**config.mk**
```make
export PLATFORM = ihp-sg13g2
export DESIGN_NAME = rob_alloc_tracker
export DESIGN_NICKNAME = d
export VERILOG_FILES = /design/src/rtl/rob_alloc_tracker.sv
export SDC_FILE = /design/constraint.sdc
export NUM_CORES = 1
export LEC_CHECK = 0
export BUFFER_PORTS_ARGS = -buffer_cell sg13g2_buf_4
export CORE_MARGIN = 30
export CORE_UTILIZATION = 60
export CTS_CLUSTER_DIAMETER = 50
export DETAILED_ROUTE_END_ITERATION = 8
export PLACE_DENSITY = 0.83
export SLEW_MARGIN = 20
export SYNTH_ARGS = -nofsm -noshare
export SYNTH_HDL_FRONTEND = slang
export SYNTH_SLANG_ARGS = --single-unit
```
**constraint.sdc**
```tcl
create_clock -name clk -period 1.8 [get_ports clk]
set_input_delay 0.18 -clock clk [delete_from_list [all_inputs] [get_ports clk]]
set_output_delay 0.18 -clock clk [all_outputs]
set_load 0.005 [all_outputs]
```
**src/rtl/rob_alloc_tracker.sv**
```systemverilog
// Decode-side ROB allocation tracker: owns the tail pointer and occupancy count, and keeps a
// per-register scoreboard of in-flight producer tags that follows ROB commits and nukes.
module rob_alloc_tracker #(
    parameter int ROB_SIZE = 10,
    parameter int IDX_W    = 4,
    parameter int CNT_W    = 4,
    parameter int NUM_REGS = 32
) (
    input  logic             clk,
    input  logic             reset,
    input  logic             in_alloc_req,
    input  logic             in_stall,
    input  logic [4:0]       in_alloc_rd,
    input  logic             in_alloc_writes_rd,
    input  logic [4:0]       in_rs1,
    input  logic [4:0]       in_rs2,
    input  logic             in_commit,
    input  logic [IDX_W-1:0] in_commit_idx,
    input  logic             in_nuke,
    output logic             out_alloc,
    output logic [IDX_W-1:0] out_alloc_idx,
    output logic             out_full,
    output logic             out_empty,
    output logic [CNT_W-1:0] out_count,
    output logic             out_rs1_pending,
    output logic [IDX_W-1:0] out_rs1_tag,
    output logic             out_rs2_pending,
    output logic [IDX_W-1:0] out_rs2_tag,
    output logic             out_order_err
);

    logic [IDX_W-1:0]    head;
    logic [IDX_W-1:0]    tail;
    logic [CNT_W-1:0]    count;
    logic [NUM_REGS-1:0] pend;
    logic [IDX_W-1:0]    tag [NUM_REGS];
    logic                err;

    logic                fire;
    logic                commit_req;
    logic                legal_commit;
    logic                illegal_commit;
    logic [NUM_REGS-1:0] alloc_hit;
    logic [NUM_REGS-1:0] commit_hit;

    function automatic logic [IDX_W-1:0] wrap_inc(input logic [IDX_W-1:0] p);
        return (p == IDX_W'(ROB_SIZE - 1)) ? '0 : p + IDX_W'(1);
    endfunction

    // Allocation handshake: in_alloc_req is valid, (!out_full & !in_stall & !in_nuke) is ready;
    // an entry transfers (out_alloc=1) only when both are high, and the entry handed over in
    // that cycle is out_alloc_idx. Full is taken from the registered count, so a same-cycle
    // commit never opens a slot for the current request.
    assign out_full       = (count == CNT_W'(ROB_SIZE));
    assign out_empty      = (count == '0);
    assign fire           = in_alloc_req & ~in_stall & ~out_full & ~in_nuke;
    assign commit_req     = in_commit & ~in_nuke;
    assign legal_commit   = commit_req & ~out_empty & (in_commit_idx == head);
    assign illegal_commit = commit_req & ~legal_commit;

    assign out_alloc      = fire;
    assign out_alloc_idx  = tail;
    assign out_count      = count;
    assign out_order_err  = err;

    always_comb begin
        alloc_hit = '0;
        if (fire && in_alloc_writes_rd && (in_alloc_rd != '0))
            alloc_hit[in_alloc_rd] = 1'b1;
    end

    // Commit matches use the pre-update tags, so a same-cycle re-allocation of rd survives.
    always_comb begin
        commit_hit = '0;
        for (int r = 0; r < NUM_REGS; r++)
            commit_hit[r] = legal_commit & pend[r] & (tag[r] == in_commit_idx);
    end

    always_ff @(posedge clk or negedge reset) begin
        if (!reset) begin
            head  <= '0;
            tail  <= '0;
            count <= '0;
            err   <= 1'b0;
        end else begin
            if (illegal_commit)
                err <= 1'b1;
            if (in_nuke) begin
                head  <= '0;
                tail  <= '0;
                count <= '0;
            end else begin
                if (fire)
                    tail <= wrap_inc(tail);
                if (legal_commit)
                    head <= wrap_inc(head);
                count <= count + CNT_W'(fire) - CNT_W'(legal_commit);
            end
        end
    end

    always_ff @(posedge clk or negedge reset) begin
        if (!reset) begin
            pend <= '0;
            for (int r = 0; r < NUM_REGS; r++)
                tag[r] <= '0;
        end else if (in_nuke) begin
            pend <= '0;
            for (int r = 0; r < NUM_REGS; r++)
                tag[r] <= '0;
        end else begin
            for (int r = 0; r < NUM_REGS; r++) begin
                if (alloc_hit[r]) begin
                    pend[r] <= 1'b1;
                    tag[r]  <= tail;
                end else if (commit_hit[r]) begin
                    pend[r] <= 1'b0;
                    tag[r]  <= '0;
                end
            end
        end
    end

    // x0 is never set in pend, but the explicit check keeps the lookup independent of that.
    assign out_rs1_pending = (in_rs1 != '0) & pend[in_rs1];
    assign out_rs1_tag     = out_rs1_pending ? tag[in_rs1] : '0;
    assign out_rs2_pending = (in_rs2 != '0) & pend[in_rs2];
    assign out_rs2_tag     = out_rs2_pending ? tag[in_rs2] : '0;

endmodule

```
==> flow_summary.html, run 1 <==
<table>
<tr><th>Metric</th><th>Value</th></tr>
<tr><th colspan="2">GRT</th></tr>
<tr><td>Number of global-route vias before repair</td><td>approximately 11000</td></tr>
<tr><td>Routing usage on Metal2</td><td>~29%</td></tr>
<tr><td>Gr busiest metal</td><td>Metal2</td></tr>
<tr><td>Metal3 demand-to-capacity share in global routing</td><td>between 15 and 20%</td></tr>
<tr><td>Number of antenna violations at the first check in global routing</td><td>0</td></tr>
<tr><td>GRT Resource Usage Total</td><td>between 10% and 20%</td></tr>
<tr><td>Overall overflow remaining after global route</td><td>0</td></tr>
<tr><td>Largest net degree at the start of global routing</td><td>17</td></tr>
<tr><td>Wire length of the first global-routing pass</td><td>86300 um</td></tr>
<tr><td>Metal4 Track Usage GR</td><td>under 10%</td></tr>
<tr><th colspan="2">Routing</th></tr>
<tr><td>Wirelength, routed</td><td>between 50000 and 60000 um</td></tr>
<tr><td>Average vias per placed instance</td><td>roughly 8</td></tr>
<tr><td>Initial DRC Count</td><td>1345</td></tr>
<tr><td>Antenna Nets Post-Route</td><td>0</td></tr>
<tr><td>Average routed wire per standard cell</td><td>between 30 and 40 um</td></tr>
<tr><td>Vias after detailed routing</td><td>between 10000 and 15000</td></tr>
<tr><td>Drt drc</td><td>0</td></tr>
<tr><td>Length of the first detailed-routing pass in iterations</td><td>5</td></tr>
<tr><th colspan="2">Timing</th></tr>
<tr><td>Highest achievable clock rate</td><td>~570 MHz</td></tr>
<tr><td>Measured slew at the worst slew-check pin</td><td>543 ps</td></tr>
<tr><td>Number of max-fanout violations in the final report</td><td>1</td></tr>
<tr><td>Final Max Tran Viols</td><td>0</td></tr>
<tr><td>Hold Violations, Final</td><td>0</td></tr>
<tr><td>Final setup skew</td><td>around 15 ps</td></tr>
<tr><td>Min Clock Period, post-route</td><td>between 1500 and 2000 ps</td></tr>
<tr><td>Max_slew headroom</td><td>roughly four fifths</td></tr>
<tr><td>Setup violations, final</td><td>0</td></tr>
<tr><td>Period Utilization, post-route</td><td>about 97%</td></tr>
<tr><th colspan="2">Worst hold path</th></tr>
<tr><td>Path type of the worst min-delay path</td><td>in -&gt; reg</td></tr>
<tr><th colspan="2">Clocking</th></tr>
<tr><td>Maximum buffer depth of the clock tree</td><td>3</td></tr>
<tr><td>Cell at the root of the clock tree</td><td>sg13g2_buf_8</td></tr>
<tr><td>Clock input transition at the sequential cells of the worst setup and hold paths</td><td>roughly 30 ps</td></tr>
<tr><td>TritonCTS clock tree</td><td>done</td></tr>
<tr><td>Count of hold buffers inserted by post-cts repair</td><td>0</td></tr>
<tr><td>Worst skew pair latency</td><td>around 380 ps</td></tr>
<tr><td>Sink Count</td><td>168</td></tr>
<tr><td>H-Tree Depth</td><td>5</td></tr>
<tr><td>Total clock buffers created by CTS</td><td>around 50</td></tr>
<tr><th colspan="2">Yosys</th></tr>
<tr><td>Syn. warnings</td><td>1</td></tr>
<tr><td>Number of library cell types mapped by synthesis</td><td>30</td></tr>
<tr><td>Most frequently used flop master after synthesis</td><td>sg13g2_dfrbpq_1</td></tr>
<tr><td>Cell type with the largest total area after synthesis</td><td>sg13g2_dfrbpq_1</td></tr>
<tr><td>Flip-flop and latch count after synthesis</td><td>around 170</td></tr>
<tr><td>Net count after synthesis</td><td>between 1000 and 1500</td></tr>
<tr><td>Post-synthesis cell count</td><td>1364</td></tr>
<tr><td>Synth top area share</td><td>~38%</td></tr>
<tr><td>Synthesized area per cell</td><td>16.0 um2</td></tr>
<tr><td>Top cells by area, synth</td><td>sg13g2_dfrbpq_1 (38%), sg13g2_mux4_1 (9.8%), sg13g2_xor2_1 (8.5%), sg13g2_nand4_1 (6.5%), sg13g2_o21ai_1 (6.3%)</td></tr>
<tr><td>Sequential element share of the synthesized area</td><td>a little under two fifths</td></tr>
<tr><td>Cell Area, Synth</td><td>between 20000 and 25000 um2</td></tr>
<tr><th colspan="2">Placed design</th></tr>
<tr><td>Cell total after placement</td><td>roughly 1500</td></tr>
<tr><td>Final weighted congestion in routability-driven placement</td><td>0.570</td></tr>
<tr><td>Count of buffers inserted at the top-level ports</td><td>47</td></tr>
<tr><td>Estimated wirelength of the detail-placed design</td><td>approximately 44000 um</td></tr>
<tr><th colspan="2">Status</th></tr>
<tr><td>Status</td><td>finished, violations left</td></tr>
<tr><td>Violations in the final reports</td><td>max-fanout violations</td></tr>
<tr><th colspan="2">Floorplan</th></tr>
<tr><td>Total Die Area</td><td>62800 um2</td></tr>
<tr><td>Initial core utilization</td><td>slightly above 60%</td></tr>
<tr><td>Total number of placement rows</td><td>50</td></tr>
<tr><td>Die extent in x</td><td>~250 um</td></tr>
<tr><td>Io pins</td><td>48</td></tr>
<tr><td>Core footprint</td><td>between 30000 and 40000 um2</td></tr>
<tr><td># Taps</td><td>0</td></tr>
<tr><td>Vertical extent of the die</td><td>approximately 250 um</td></tr>
<tr><th colspan="2">Worst setup path</th></tr>
<tr><td>Longest individual stage delay on the worst path</td><td>250 ps</td></tr>
<tr><td>Nature of the critical path startpoint</td><td>register</td></tr>
<tr><td>Arrival time at the worst endpoint</td><td>~1600 ps</td></tr>
<tr><td>Cell-by-cell trace of the critical path</td><td>mux4_1 &gt; nand4_1 &gt; nand4_1 &gt; nor3_2 &gt; buf_2 &gt; nor4_2 &gt; buf_4</td></tr>
<tr><td>Most repeated library cell on the critical path</td><td>sg13g2_nand4_1</td></tr>
<tr><td>Max Fanout on Critical Path</td><td>4</td></tr>
<tr><td>Kind of end point of the critical path</td><td>primary output</td></tr>
<tr><td>Critical path class</td><td>reg -&gt; out</td></tr>
<tr><td>Required time reported for the critical path endpoint</td><td>around 1600 ps</td></tr>
<tr><td>Cell with the biggest individual delay on the critical path</td><td>sg13g2_dfrbpq_1</td></tr>
<tr><th colspan="2">Final layout</th></tr>
<tr><td>Commonest non-fill, non-tap cell in the layout</td><td>sg13g2_buf_1</td></tr>
<tr><td>Antenna fix cells</td><td>0</td></tr>
<tr><td>Fill cells</td><td>approximately 1600</td></tr>
<tr><td>Layout cell share with drive strength beyond 1</td><td>10.3%</td></tr>
<tr><td>Growth of design area from synthesis to finish</td><td>12.5%</td></tr>
<tr><td>Highest-count cells in the layout ignoring fill and taps</td><td>sg13g2_buf_1 (168), sg13g2_dfrbpq_1 (155), sg13g2_o21ai_1 (151)</td></tr>
<tr><td>Count of placed standard cells in the final layout, fillers left out</td><td>about 1500</td></tr>
<tr><td>Post-layout utilization of the core</td><td>between 60 and 70%</td></tr>
<tr><td>Layout Nets</td><td>roughly 1500</td></tr>
<tr><th colspan="2">Run</th></tr>
<tr><td>Max_cap viols</td><td>0</td></tr>
<tr><th colspan="2">Power</th></tr>
<tr><td>Worst voltage drop across the vdd grid</td><td>between 10 and 15 mV</td></tr>
<tr><td>Power density of the placed cells</td><td>around 400 nW/um2</td></tr>
<tr><td>Leakage power</td><td>approximately 880 nW</td></tr>
</table>
cells by family after synthesis:
kind of cell	after synthesis	share of synthesized area, %
AO/OA/AOI/OAI	219	10.1
AND/OR/NAND/NOR	498	21.8
multiplexers	105	13.9
buffers and inverters	243	7.66
XOR/XNOR	131	8.73
flip-flops	168	37.8
what timing repair did:
action                                  CTS  global route
pin swaps                                 0             4
resized for setup                         3            16
setup buffers                             0             2
cloned                                    0             0
endpoints found under the setup margin    2            10
flip-flops by register name, indices dropped and copies added, names as in the netlist:
name and flops:
tag 124, pend 31, head 4, out_alloc_idx 4, out_count 4, out_order_err 1
through the flow:
stage | area [um2] | hold WS [ps] | setup TNS, ps | setup slack, ps | total power, mW
finish | 24500 | 67.0 | 0 | 57.0 | 9.76
detailed placement | 22900 | 281 | 0 | 137 | 5.85
floorplan | 21800 | 273 | 0 | 428 | 5.59
CTS | 24400 | 39.8 | 0 | 23.3 | 9.74
global placement | 22900 | 277 | 0 | 193 | 5.83
global route | 24500 | 27.2 | -2.53 | -2.53 | 9.96
where the power goes:
group	switching, mW	internal [mW]
combinational	0.440	0.330
clock	1.28	2.65
sequential	0.00577	5.06
total	1.72	8.04
metal layers:
layer   wire length, um  vias up  share of wire (%)
Metal5              508        -               0.88
Metal1                -     5417                  -
Metal3            24800     1056                 43
Metal2            25100     5647                 43
Metal4             7310       60                 13
worst max-delay path, delay by kind of cell (launching register included):
kind / cells / cell delay, ps
multiplexers: 1 / 200
flip-flops: 1 / 250
AND/OR/NAND/NOR: 4 / 490
buffers and inverters: 2 / 250
final timing paths:
path                                                 from                        end  slack [ps]  cells past startpoint
worst min register to register  out_order_err$_DFFE_PN0P_  out_order_err$_DFFE_PN0P_         290                      1
min in group asynchronous                           reset        tag[72]$_DFFE_PN0P_         180                      2
worst max register to register     out_count[2]$_DFF_PN0_        tag[82]$_DFFE_PN0P_         120                      6
max in group asynchronous                           reset        tag[12]$_DFFE_PN0P_        1180                      4
worst min-delay path                            in_commit  out_order_err$_DFFE_PN0P_          70                      3
worst max-delay path                 pend[25]$_DFFE_PN0P_             out_rs1_tag[2]          60                      7
Yosys cell counts, types with 3 or more instances:
master             n
sg13g2_dfrbpq_1  168
sg13g2_o21ai_1   151
sg13g2_nand4_1   130
sg13g2_xor2_1    128
sg13g2_buf_1     114
sg13g2_nand2_1   105
sg13g2_inv_1      92
sg13g2_nand3_1    86
sg13g2_nor4_1     65
sg13g2_mux4_1     56
sg13g2_mux2_1     49
sg13g2_nor2b_1    45
sg13g2_buf_2      36
sg13g2_a21o_1     35
sg13g2_nor2_1     20
sg13g2_a22oi_1    15
sg13g2_nor3_1     12
sg13g2_a221oi_1   11
sg13g2_nand2b_1   10
sg13g2_a21oi_1     7
sg13g2_and2_1      6
sg13g2_nor4_2      5
sg13g2_and4_1      4
sg13g2_or2_1       3
sg13g2_xnor2_1     3
final cells by class:
| cell class | count | area (um2) | share of cell area (%) |
|---|---|---|---|
| clock inverter | 8 | 43.5 | 0.178 |
| sequential | 168 | 8250 | 33.7 |
| clock buffer | 49 | 1500 | 6.14 |
| multi-input combinational | 953 | 11900 | 48.7 |
| timing repair buffer | 251 | 2270 | 9.28 |
| inverter | 92 | 501 | 2.04 |
Note: power is estimated with default switching activity, not from simulation.
==> run 2: changes to the inputs <==
CAP_MARGIN = 30   (was default)
RECOVER_POWER = 100   (was default)
==> flow_summary.html, run 2 (same netlist as run 1, synthesis figures left out) <==
<table>
<tr><th>Metric</th><th>Value</th></tr>
<tr><th colspan="2">Routing</th></tr>
<tr><td>Average routed wire per standard cell</td><td>38.0 um (about the same)</td></tr>
<tr><td>Wirelength, routed</td><td>57800 um (about the same)</td></tr>
<tr><td>Average vias per placed instance</td><td>7.98 (-0.37%)</td></tr>
<tr><td>Initial DRC Count</td><td>1278 (-5.0%)</td></tr>
<tr><td>Length of the first detailed-routing pass in iterations</td><td>5 (unchanged)</td></tr>
<tr><td>Drt drc</td><td>0 (unchanged)</td></tr>
<tr><td>Vias after detailed routing</td><td>12100 (-0.37%)</td></tr>
<tr><td>Antenna Nets Post-Route</td><td>0 (unchanged)</td></tr>
<tr><td>Metal4 wirelength from detailed routing</td><td>7190 um (-1.7%)</td></tr>
<tr><td>Wire length on Metal2</td><td>25200 um (+0.49%)</td></tr>
<tr><td>Routed wire length on Metal3</td><td>24900 um (+0.33%)</td></tr>
<tr><th colspan="2">Clocking</th></tr>
<tr><td>Count of hold buffers inserted by post-cts repair</td><td>0 (unchanged)</td></tr>
<tr><td>Clock input transition at the sequential cells of the worst setup and hold paths</td><td>30 ps (about the same)</td></tr>
<tr><td>Worst skew pair latency</td><td>380 ps (about the same)</td></tr>
<tr><td>Sink Count</td><td>168 (unchanged)</td></tr>
<tr><td>H-Tree Depth</td><td>5 (unchanged)</td></tr>
<tr><td>Total clock buffers created by CTS</td><td>49 (unchanged)</td></tr>
<tr><td>TritonCTS clock tree</td><td>done</td></tr>
<tr><td>Maximum buffer depth of the clock tree</td><td>3 (unchanged)</td></tr>
<tr><td>Cell at the root of the clock tree</td><td>sg13g2_buf_8</td></tr>
<tr><th colspan="2">Final layout</th></tr>
<tr><td>Highest-count cells in the layout ignoring fill and taps</td><td>sg13g2_buf_1 (172), sg13g2_dfrbpq_1 (155), sg13g2_o21ai_1 (151)</td></tr>
<tr><td>Register name with the most flops</td><td>tag</td></tr>
<tr><td>Largest registers ranked by flip-flop count</td><td>tag: 124 flops, pend: 31 flops</td></tr>
<tr><td>Count of placed standard cells in the final layout, fillers left out</td><td>1521 (unchanged)</td></tr>
<tr><td>Fill cells</td><td>1580 (+0.32%)</td></tr>
<tr><td>Growth of design area from synthesis to finish</td><td>12.3%</td></tr>
<tr><td>Layout Nets</td><td>1541 (unchanged)</td></tr>
<tr><td>Layout cell share with drive strength beyond 1</td><td>9.20% (-1.1 points)</td></tr>
<tr><td>Post-layout utilization of the core</td><td>68.1% (-0.16 points)</td></tr>
<tr><td>Antenna fix cells</td><td>0 (unchanged)</td></tr>
<tr><td>Commonest non-fill, non-tap cell in the layout</td><td>sg13g2_buf_1</td></tr>
<tr><td>Flip-flop count of the largest register after layout</td><td>124 (unchanged)</td></tr>
<tr><th colspan="2">Worst hold path</th></tr>
<tr><td>WHS Path Cells</td><td>3 (unchanged)</td></tr>
<tr><td>Endpoint of the worst hold-timing path</td><td>out_order_err$_DFFE_PN0P_</td></tr>
<tr><td>Path type of the worst min-delay path</td><td>in -&gt; reg</td></tr>
<tr><td>Worst Hold Launch</td><td>in_commit</td></tr>
<tr><th colspan="2">Power</th></tr>
<tr><td>Total power after layout</td><td>9.76 mW (about the same)</td></tr>
<tr><td>Worst voltage drop across the vdd grid</td><td>10.4 mV (+0.34%)</td></tr>
<tr><td>Leakage power</td><td>885 nW (about the same)</td></tr>
<tr><td>Power density of the placed cells</td><td>399 nW/um2 (+0.24%)</td></tr>
<tr><th colspan="2">Floorplan</th></tr>
<tr><td>Io pins</td><td>48 (unchanged)</td></tr>
<tr><td>Core footprint</td><td>35900 um2 (unchanged)</td></tr>
<tr><td>Vertical extent of the die</td><td>251 um (unchanged)</td></tr>
<tr><td>Die extent in x</td><td>251 um (unchanged)</td></tr>
<tr><td>Total Die Area</td><td>62800 um2 (unchanged)</td></tr>
<tr><td>Initial core utilization</td><td>60.6% (unchanged)</td></tr>
<tr><td># Taps</td><td>0 (unchanged)</td></tr>
<tr><td>Total number of placement rows</td><td>50 (unchanged)</td></tr>
<tr><th colspan="2">Status</th></tr>
<tr><td>Violations in the final reports</td><td>max-fanout violations</td></tr>
<tr><td>Status</td><td>finished, violations left</td></tr>
<tr><th colspan="2">Timing</th></tr>
<tr><td>Final Max Tran Viols</td><td>0 (unchanged)</td></tr>
<tr><td>Min Clock Period, post-route</td><td>1750 ps (+2.37 ps)</td></tr>
<tr><td>Measured slew at the worst slew-check pin</td><td>533 ps (-10.4 ps)</td></tr>
<tr><td>Number of max-fanout violations in the final report</td><td>1 (unchanged)</td></tr>
<tr><td>Smallest setup slack after layout</td><td>54.6 ps (-2.37 ps)</td></tr>
<tr><td>Max_slew headroom</td><td>78.8% (+0.42 points)</td></tr>
<tr><td>Hold Violations, Final</td><td>0 (unchanged)</td></tr>
<tr><td>Final setup skew</td><td>13.9 ps (-1.31 ps)</td></tr>
<tr><td>Period Utilization, post-route</td><td>97.0% (+0.13 points)</td></tr>
<tr><td>Setup violations, final</td><td>0 (unchanged)</td></tr>
<tr><td>Highest achievable clock rate</td><td>573 MHz (-0.14%)</td></tr>
<tr><th colspan="2">Placed design</th></tr>
<tr><td>Cell total after placement</td><td>1462 (unchanged)</td></tr>
<tr><td>Final weighted congestion in routability-driven placement</td><td>0.570 (unchanged)</td></tr>
<tr><td>Worst slack after detailed placement</td><td>137 ps (unchanged)</td></tr>
<tr><td>Count of buffers inserted at the top-level ports</td><td>47 (unchanged)</td></tr>
<tr><td>Estimated wirelength of the detail-placed design</td><td>44100 um (unchanged)</td></tr>
<tr><th colspan="2">Worst setup path</th></tr>
<tr><td>Endpoint of the lowest-slack register-to-register path</td><td>tag[79]$_DFFE_PN0P_</td></tr>
<tr><td>Critical path class</td><td>reg -&gt; out</td></tr>
<tr><td>Cell with the biggest individual delay on the critical path</td><td>sg13g2_dfrbpq_1</td></tr>
<tr><td>Source of the worst register-to-register timing path</td><td>out_count[2]$_DFF_PN0_</td></tr>
<tr><td>Required time reported for the critical path endpoint</td><td>1620 ps (about the same)</td></tr>
<tr><td>Reg-to-reg slack, setup</td><td>130 ps (about the same)</td></tr>
<tr><td>Nature of the critical path startpoint</td><td>register</td></tr>
<tr><td>Max Fanout on Critical Path</td><td>4 (unchanged)</td></tr>
<tr><td>Arrival time at the worst endpoint</td><td>1570 ps (about the same)</td></tr>
<tr><td>Worst-case reg-to-reg path depth</td><td>6 (unchanged)</td></tr>
<tr><td>Kind of end point of the critical path</td><td>primary output</td></tr>
<tr><td>Cell-by-cell trace of the critical path</td><td>mux4_1 &gt; and4_1 &gt; a21o_1 &gt; nor3_2 &gt; buf_2 &gt; nor4_2 &gt; buf_4</td></tr>
<tr><td>Longest individual stage delay on the worst path</td><td>240 ps (about the same)</td></tr>
<tr><th colspan="2">GRT</th></tr>
<tr><td>Overall overflow remaining after global route</td><td>0 (unchanged)</td></tr>
<tr><td>GRT Resource Usage Total</td><td>12.1% (unchanged)</td></tr>
<tr><td>Number of global-route vias before repair</td><td>11400 (unchanged)</td></tr>
<tr><td>Number of antenna violations at the first check in global routing</td><td>0 (unchanged)</td></tr>
<tr><td>Wire length of the first global-routing pass</td><td>86300 um (unchanged)</td></tr>
<tr><td>Largest net degree at the start of global routing</td><td>17 (unchanged)</td></tr>
<tr><th colspan="2">Run</th></tr>
<tr><td>Max_cap viols</td><td>0 (unchanged)</td></tr>
</table>
## run 2: changes by cell type in the layout (fill, tap and decap cells not counted), sizes merged
cell	previous run	this run
dlygate4sd2	0	10
buf	300	290
## run 2: power breakdown
group	switching, mW	internal (mW)
Sequential	0.00567	5.06
Clock	1.28	2.65
Combinational	0.439	0.327
## run 2: how the worst max path moves through the flow
stage	endpoint	slack, ps	from
6_report	out_rs1_tag[2]	50	pend[9]$_DFFE_PN0P_
3_3_place_gp	tag[110]$_DFFE_PN0P_	190	in_nuke
5_1_grt	out_rs1_tag[1]	-3	pend[23]$_DFFE_PN0P_
3_5_place_dp	tag[39]$_DFFE_PN0P_	140	in_nuke
4_1_cts	out_rs1_tag[2]	20	pend[27]$_DFFE_PN0P_
2_1_floorplan	out_rs2_tag[1]	430	in_rs2[1]
## run 2: worst max-delay path, delay by kind of cell (launching register included)
kind,cells,cell delay (ps)
buf+inv,2,250
simple gates,3,410
flops,1,240
mux,1,210
compound gates,1,90
## run 2: final cells by class
type                            instances  area (um2)  share of cell area (%)
Multi-Input combinational cell        953       11900                    48.7
Sequential cell                       168        8250                    33.8
Timing Repair Buffer                  251        2250                    9.20
Clock buffer                           49        1500                    6.15
Inverter                               92         501                    2.05
Clock inverter                          8        43.5                   0.178
## run 2: stage by stage
step | TNS, ps | area [um2] | hold slack [ps]
6_report | 0 | 24400 | 66.9
5_1_grt | -2.53 | 24400 | 27.1
4_1_cts | 0 | 24400 | 39.8
3_5_place_dp | 0 | 22900 | 281
3_3_place_gp | 0 | 22900 | 277
2_1_floorplan | 0 | 21800 | 273
## run 2: what timing repair did
action,in CTS,in global routing
gates resized for setup,3,16
pin swaps,0,4
setup buffers,0,2
setup endpoints to repair,2,10
## run 2: layer usage
layer	vias up	track usage [%]	part of all wire, %
Metal4	56	1.60	12
Metal1	5417	-	-
Metal2	5660	29.3	44
Metal5	-	0.177	0.82
Metal3	1002	18.5	43
==> run 3: changes to the inputs <==
CORE_UTILIZATION = 35   (was 60)
PLACE_DENSITY = 0.55   (was 0.83)
clock period = 2.3 ns   (was 1.8 ns; I/O delays follow)
==> flow_summary.html, run 3 (same netlist as run 1, synthesis figures left out) <==
<table>
<tr><th>Metric</th><th>Value</th></tr>
<tr><th colspan="2">GRT</th></tr>
<tr><td>Number of antenna violations at the first check in global routing</td><td>0 (unchanged)</td></tr>
<tr><td>Overall overflow remaining after global route</td><td>0 (unchanged)</td></tr>
<tr><td>Largest net degree at the start of global routing</td><td>17 (unchanged)</td></tr>
<tr><td>Number of global-route vias before repair</td><td>11400 (+0.026%)</td></tr>
<tr><td>GRT Resource Usage Total</td><td>8.51% (-3.6 points)</td></tr>
<tr><td>Wire length of the first global-routing pass</td><td>90400 um (+4.8%)</td></tr>
<tr><th colspan="2">Timing</th></tr>
<tr><td>Measured slew at the worst slew-check pin</td><td>667 ps (+135 ps)</td></tr>
<tr><td>Max_slew headroom</td><td>73.4% (-5.4 points)</td></tr>
<tr><td>Min Clock Period, post-route</td><td>between 2000 and 2500 ps</td></tr>
<tr><td>Hold Violations, Final</td><td>0 (unchanged)</td></tr>
<tr><td>Final Max Tran Viols</td><td>0 (unchanged)</td></tr>
<tr><td>Final setup skew</td><td>9.44 ps (-4.48 ps)</td></tr>
<tr><td>Setup repair after global routing missed its margin</td><td>no</td></tr>
<tr><td>Period Utilization, post-route</td><td>about nine tenths</td></tr>
<tr><td>Post-Route Setup TNS</td><td>0 ps (unchanged)</td></tr>
<tr><td>Highest achievable clock rate</td><td>~500 MHz</td></tr>
<tr><td>Worst hold slack across all endpoints</td><td>126 ps (+59.3 ps)</td></tr>
<tr><td>Number of max-fanout violations in the final report</td><td>1 (unchanged)</td></tr>
<tr><td>Setup violations, final</td><td>0 (unchanged)</td></tr>
<tr><td>Smallest setup slack after layout</td><td>244 ps (+190 ps)</td></tr>
<tr><th colspan="2">Clocking</th></tr>
<tr><td>TritonCTS clock tree</td><td>done</td></tr>
<tr><td>Sink Count</td><td>168 (unchanged)</td></tr>
<tr><td>Cell at the root of the clock tree</td><td>sg13g2_buf_8</td></tr>
<tr><td>Total clock buffers created by CTS</td><td>49 (unchanged)</td></tr>
<tr><td>Number of gates resized after CTS</td><td>0 (-3)</td></tr>
<tr><td>Clock input transition at the sequential cells of the worst setup and hold paths</td><td>30 ps (about the same)</td></tr>
<tr><td>Post-CTS Setup Bufs</td><td>0 (unchanged)</td></tr>
<tr><td>H-Tree Depth</td><td>5 (unchanged)</td></tr>
<tr><td>Maximum buffer depth of the clock tree</td><td>3 (unchanged)</td></tr>
<tr><td>Worst skew pair latency</td><td>390 ps (about the same)</td></tr>
<tr><th colspan="2">Worst setup path</th></tr>
<tr><td>CP Launch Point</td><td>in_nuke</td></tr>
<tr><td>Max Fanout on Critical Path</td><td>8 (+4)</td></tr>
<tr><td>Endpoint of the lowest-slack register-to-register path</td><td>tag[115]$_DFFE_PN0P_</td></tr>
<tr><td>Longest individual stage delay on the worst path</td><td>400 ps (+160 ps)</td></tr>
<tr><td>Arrival time at the worst endpoint</td><td>2320 ps (+750 ps)</td></tr>
<tr><td>Required time reported for the critical path endpoint</td><td>2560 ps (+940 ps)</td></tr>
<tr><td>Most repeated library cell on the critical path</td><td>sg13g2_buf_1</td></tr>
<tr><td>Nature of the critical path startpoint</td><td>input pin</td></tr>
<tr><td>Kind of end point of the critical path</td><td>register</td></tr>
<tr><td>Critical path class</td><td>in -&gt; reg</td></tr>
<tr><td>Source of the worst register-to-register timing path</td><td>out_count[2]$_DFF_PN0_</td></tr>
<tr><td>Kind of cell adding the most delay to the critical path</td><td>simple AND/OR/NAND/NOR gates</td></tr>
<tr><td>Worst-case reg-to-reg path depth</td><td>8 (+2)</td></tr>
<tr><td>CP bufs+invs</td><td>3 (+1)</td></tr>
<tr><td>Cell with the biggest individual delay on the critical path</td><td>sg13g2_and4_1</td></tr>
<tr><td>Cell-by-cell trace of the critical path</td><td>dlygate4sd3_1 &gt; buf_1 &gt; nor2_1 &gt; and4_1 &gt; buf_1 &gt; nand4_1 &gt; nand3_1 &gt; o21ai_1</td></tr>
<tr><td>Reg-to-reg slack, setup</td><td>520 ps (+390 ps)</td></tr>
<tr><th colspan="2">Placed design</th></tr>
<tr><td>Worst slack after detailed placement</td><td>421 ps (+284 ps)</td></tr>
<tr><td>Estimated wirelength of the detail-placed design</td><td>49300 um (+12%)</td></tr>
<tr><td>Area after detailed placement</td><td>22800 um2 (-0.45%)</td></tr>
<tr><td>Count of buffers inserted at the top-level ports</td><td>47 (unchanged)</td></tr>
<tr><td>Final weighted congestion in routability-driven placement</td><td>0.517 (-9.3%)</td></tr>
<tr><th colspan="2">Final layout</th></tr>
<tr><td>Register name with the most flops</td><td>tag</td></tr>
<tr><td>Largest registers ranked by flip-flop count</td><td>tag: 124 flops, pend: 31 flops</td></tr>
<tr><td>Growth of design area from synthesis to finish</td><td>11.3%</td></tr>
<tr><td>Flip-flop count of the largest register after layout</td><td>124 (unchanged)</td></tr>
<tr><td>Layout Nets</td><td>1532 (-0.58%)</td></tr>
<tr><td>Commonest non-fill, non-tap cell in the layout</td><td>sg13g2_buf_1</td></tr>
<tr><td>Layout cell share with drive strength beyond 1</td><td>6.08% (-3.1 points)</td></tr>
<tr><td>Non-Filler Cell Area, Final</td><td>24200 um2 (-0.89%)</td></tr>
<tr><td>Fill cells</td><td>3813 (+140%)</td></tr>
<tr><td>Highest-count cells in the layout ignoring fill and taps</td><td>sg13g2_buf_1 (177), sg13g2_dfrbpq_1 (168), sg13g2_o21ai_1 (151)</td></tr>
<tr><td>Antenna fix cells</td><td>0 (unchanged)</td></tr>
<tr><th colspan="2">Power</th></tr>
<tr><td>Total power after layout</td><td>7.68 mW (-21%)</td></tr>
<tr><td>Worst voltage drop across the vdd grid</td><td>5.00 mV (-52%)</td></tr>
<tr><td>Power density of the placed cells</td><td>317 nW/um2 (-21%)</td></tr>
<tr><td>Leakage power</td><td>2420 nW (+170%)</td></tr>
<tr><th colspan="2">Routing</th></tr>
<tr><td>Initial DRC Count</td><td>766 (-40%)</td></tr>
<tr><td>Length of the first detailed-routing pass in iterations</td><td>5 (unchanged)</td></tr>
<tr><td>Average routed wire per standard cell</td><td>41.1 um (+8.2%)</td></tr>
<tr><td>Antenna Nets Post-Route</td><td>0 (unchanged)</td></tr>
<tr><td>Drt drc</td><td>0 (unchanged)</td></tr>
<tr><td>Average vias per placed instance</td><td>7.47 (-6.4%)</td></tr>
<tr><td>Wirelength, routed</td><td>62100 um (+7.5%)</td></tr>
<tr><td>Vias after detailed routing</td><td>11300 (-7.0%)</td></tr>
<tr><th colspan="2">Worst hold path</th></tr>
<tr><td>Path type of the worst min-delay path</td><td>in -&gt; reg</td></tr>
<tr><td>Endpoint of the worst hold-timing path</td><td>out_order_err$_DFFE_PN0P_</td></tr>
<tr><td>Worst Hold Launch</td><td>in_commit</td></tr>
<tr><td>WHS Path Cells</td><td>3 (unchanged)</td></tr>
<tr><th colspan="2">Status</th></tr>
<tr><td>Violations in the final reports</td><td>max-fanout violations</td></tr>
<tr><td>Status</td><td>finished, violations left</td></tr>
<tr><th colspan="2">Floorplan</th></tr>
<tr><td>Die extent in x</td><td>309 um (+24%)</td></tr>
<tr><td># Taps</td><td>0 (unchanged)</td></tr>
<tr><td>Vertical extent of the die</td><td>309 um (+24%)</td></tr>
<tr><td>Total Die Area</td><td>95800 um2 (+53%)</td></tr>
<tr><td>Total number of placement rows</td><td>65 (+30%)</td></tr>
<tr><td>Initial core utilization</td><td>35.6% (-25 points)</td></tr>
<tr><td>Io pins</td><td>48 (unchanged)</td></tr>
<tr><td>Core footprint</td><td>61200 um2 (+70%)</td></tr>
<tr><th colspan="2">Run</th></tr>
<tr><td>Max_cap viols</td><td>0 (unchanged)</td></tr>
</table>
-- run 3: changes by cell type in the layout (fill, tap and decap cells not counted), sizes merged --
cell         previous run  this run
dlygate4sd3             0         1
dlygate4sd2            10        21
buf                   290       269
-- run 3: final cells by class --
class	count	area, um2	share of cell area [%]
Inverter	92	501	2.07
Clock inverter	8	43.5	0.180
Timing Repair Buffer	242	2130	8.80
Sequential cell	168	8230	34.0
Clock buffer	49	1500	6.21
Multi-Input combinational cell	953	11800	48.8
-- run 3: layer usage --
metal   GRT usage, %  up-vias  share of wire (%)  wire length, um
Metal1             -     5397                  -                -
Metal2          19.6     5476                 47            29400
Metal3          14.5      408                 47            29500
Metal4         0.441       10                5.0             3110
Metal5             0        -               0.14               89
-- run 3: power by group --
part	switching, mW	internal [mW]	total (mW)
clock	1.04	2.08	3.12
sequential	0.00495	3.96	3.96
combinational	0.345	0.251	0.596
total	1.39	6.28	7.68
-- run 3: repair_timing --
item                                   CTS  global route
hold buffers                             1             0
endpoints found under the hold margin    1             0
setup endpoints to repair                0             0
-- run 3: how the worst max path moves through the flow --
stage / end / slack [ps] / cells past startpoint
3_5_place_dp: out_rs2_tag[3] / 420 / 7
6_report: tag[18]$_DFFE_PN0P_ / 240 / 8
4_1_cts: out_rs1_tag[2] / 340 / 6
3_3_place_gp: out_rs2_tag[3] / 460 / 7
2_1_floorplan: out_rs2_tag[1] / 830 / 7
5_1_grt: tag[102]$_DFFE_PN0P_ / 120 / 8
-- run 3: worst reg2reg max path, stage delays in order (launching register included) --
cell and delay, ps:
sg13g2_dfrbpq_1 240, sg13g2_nor4_1 100, sg13g2_nor4_1 210, sg13g2_buf_1 240
sg13g2_buf_1 210, sg13g2_buf_1 200, sg13g2_nand4_1 250, sg13g2_nand3_1 130
sg13g2_o21ai_1 70
-- run 3: per-stage QoR --
step,instances,util (%)
3_3_place_gp,1454,37.2
3_5_place_dp,1454,37.2
6_report,1512,39.6
2_1_floorplan,1364,-
4_1_cts,1512,39.7
5_1_grt,1512,39.6
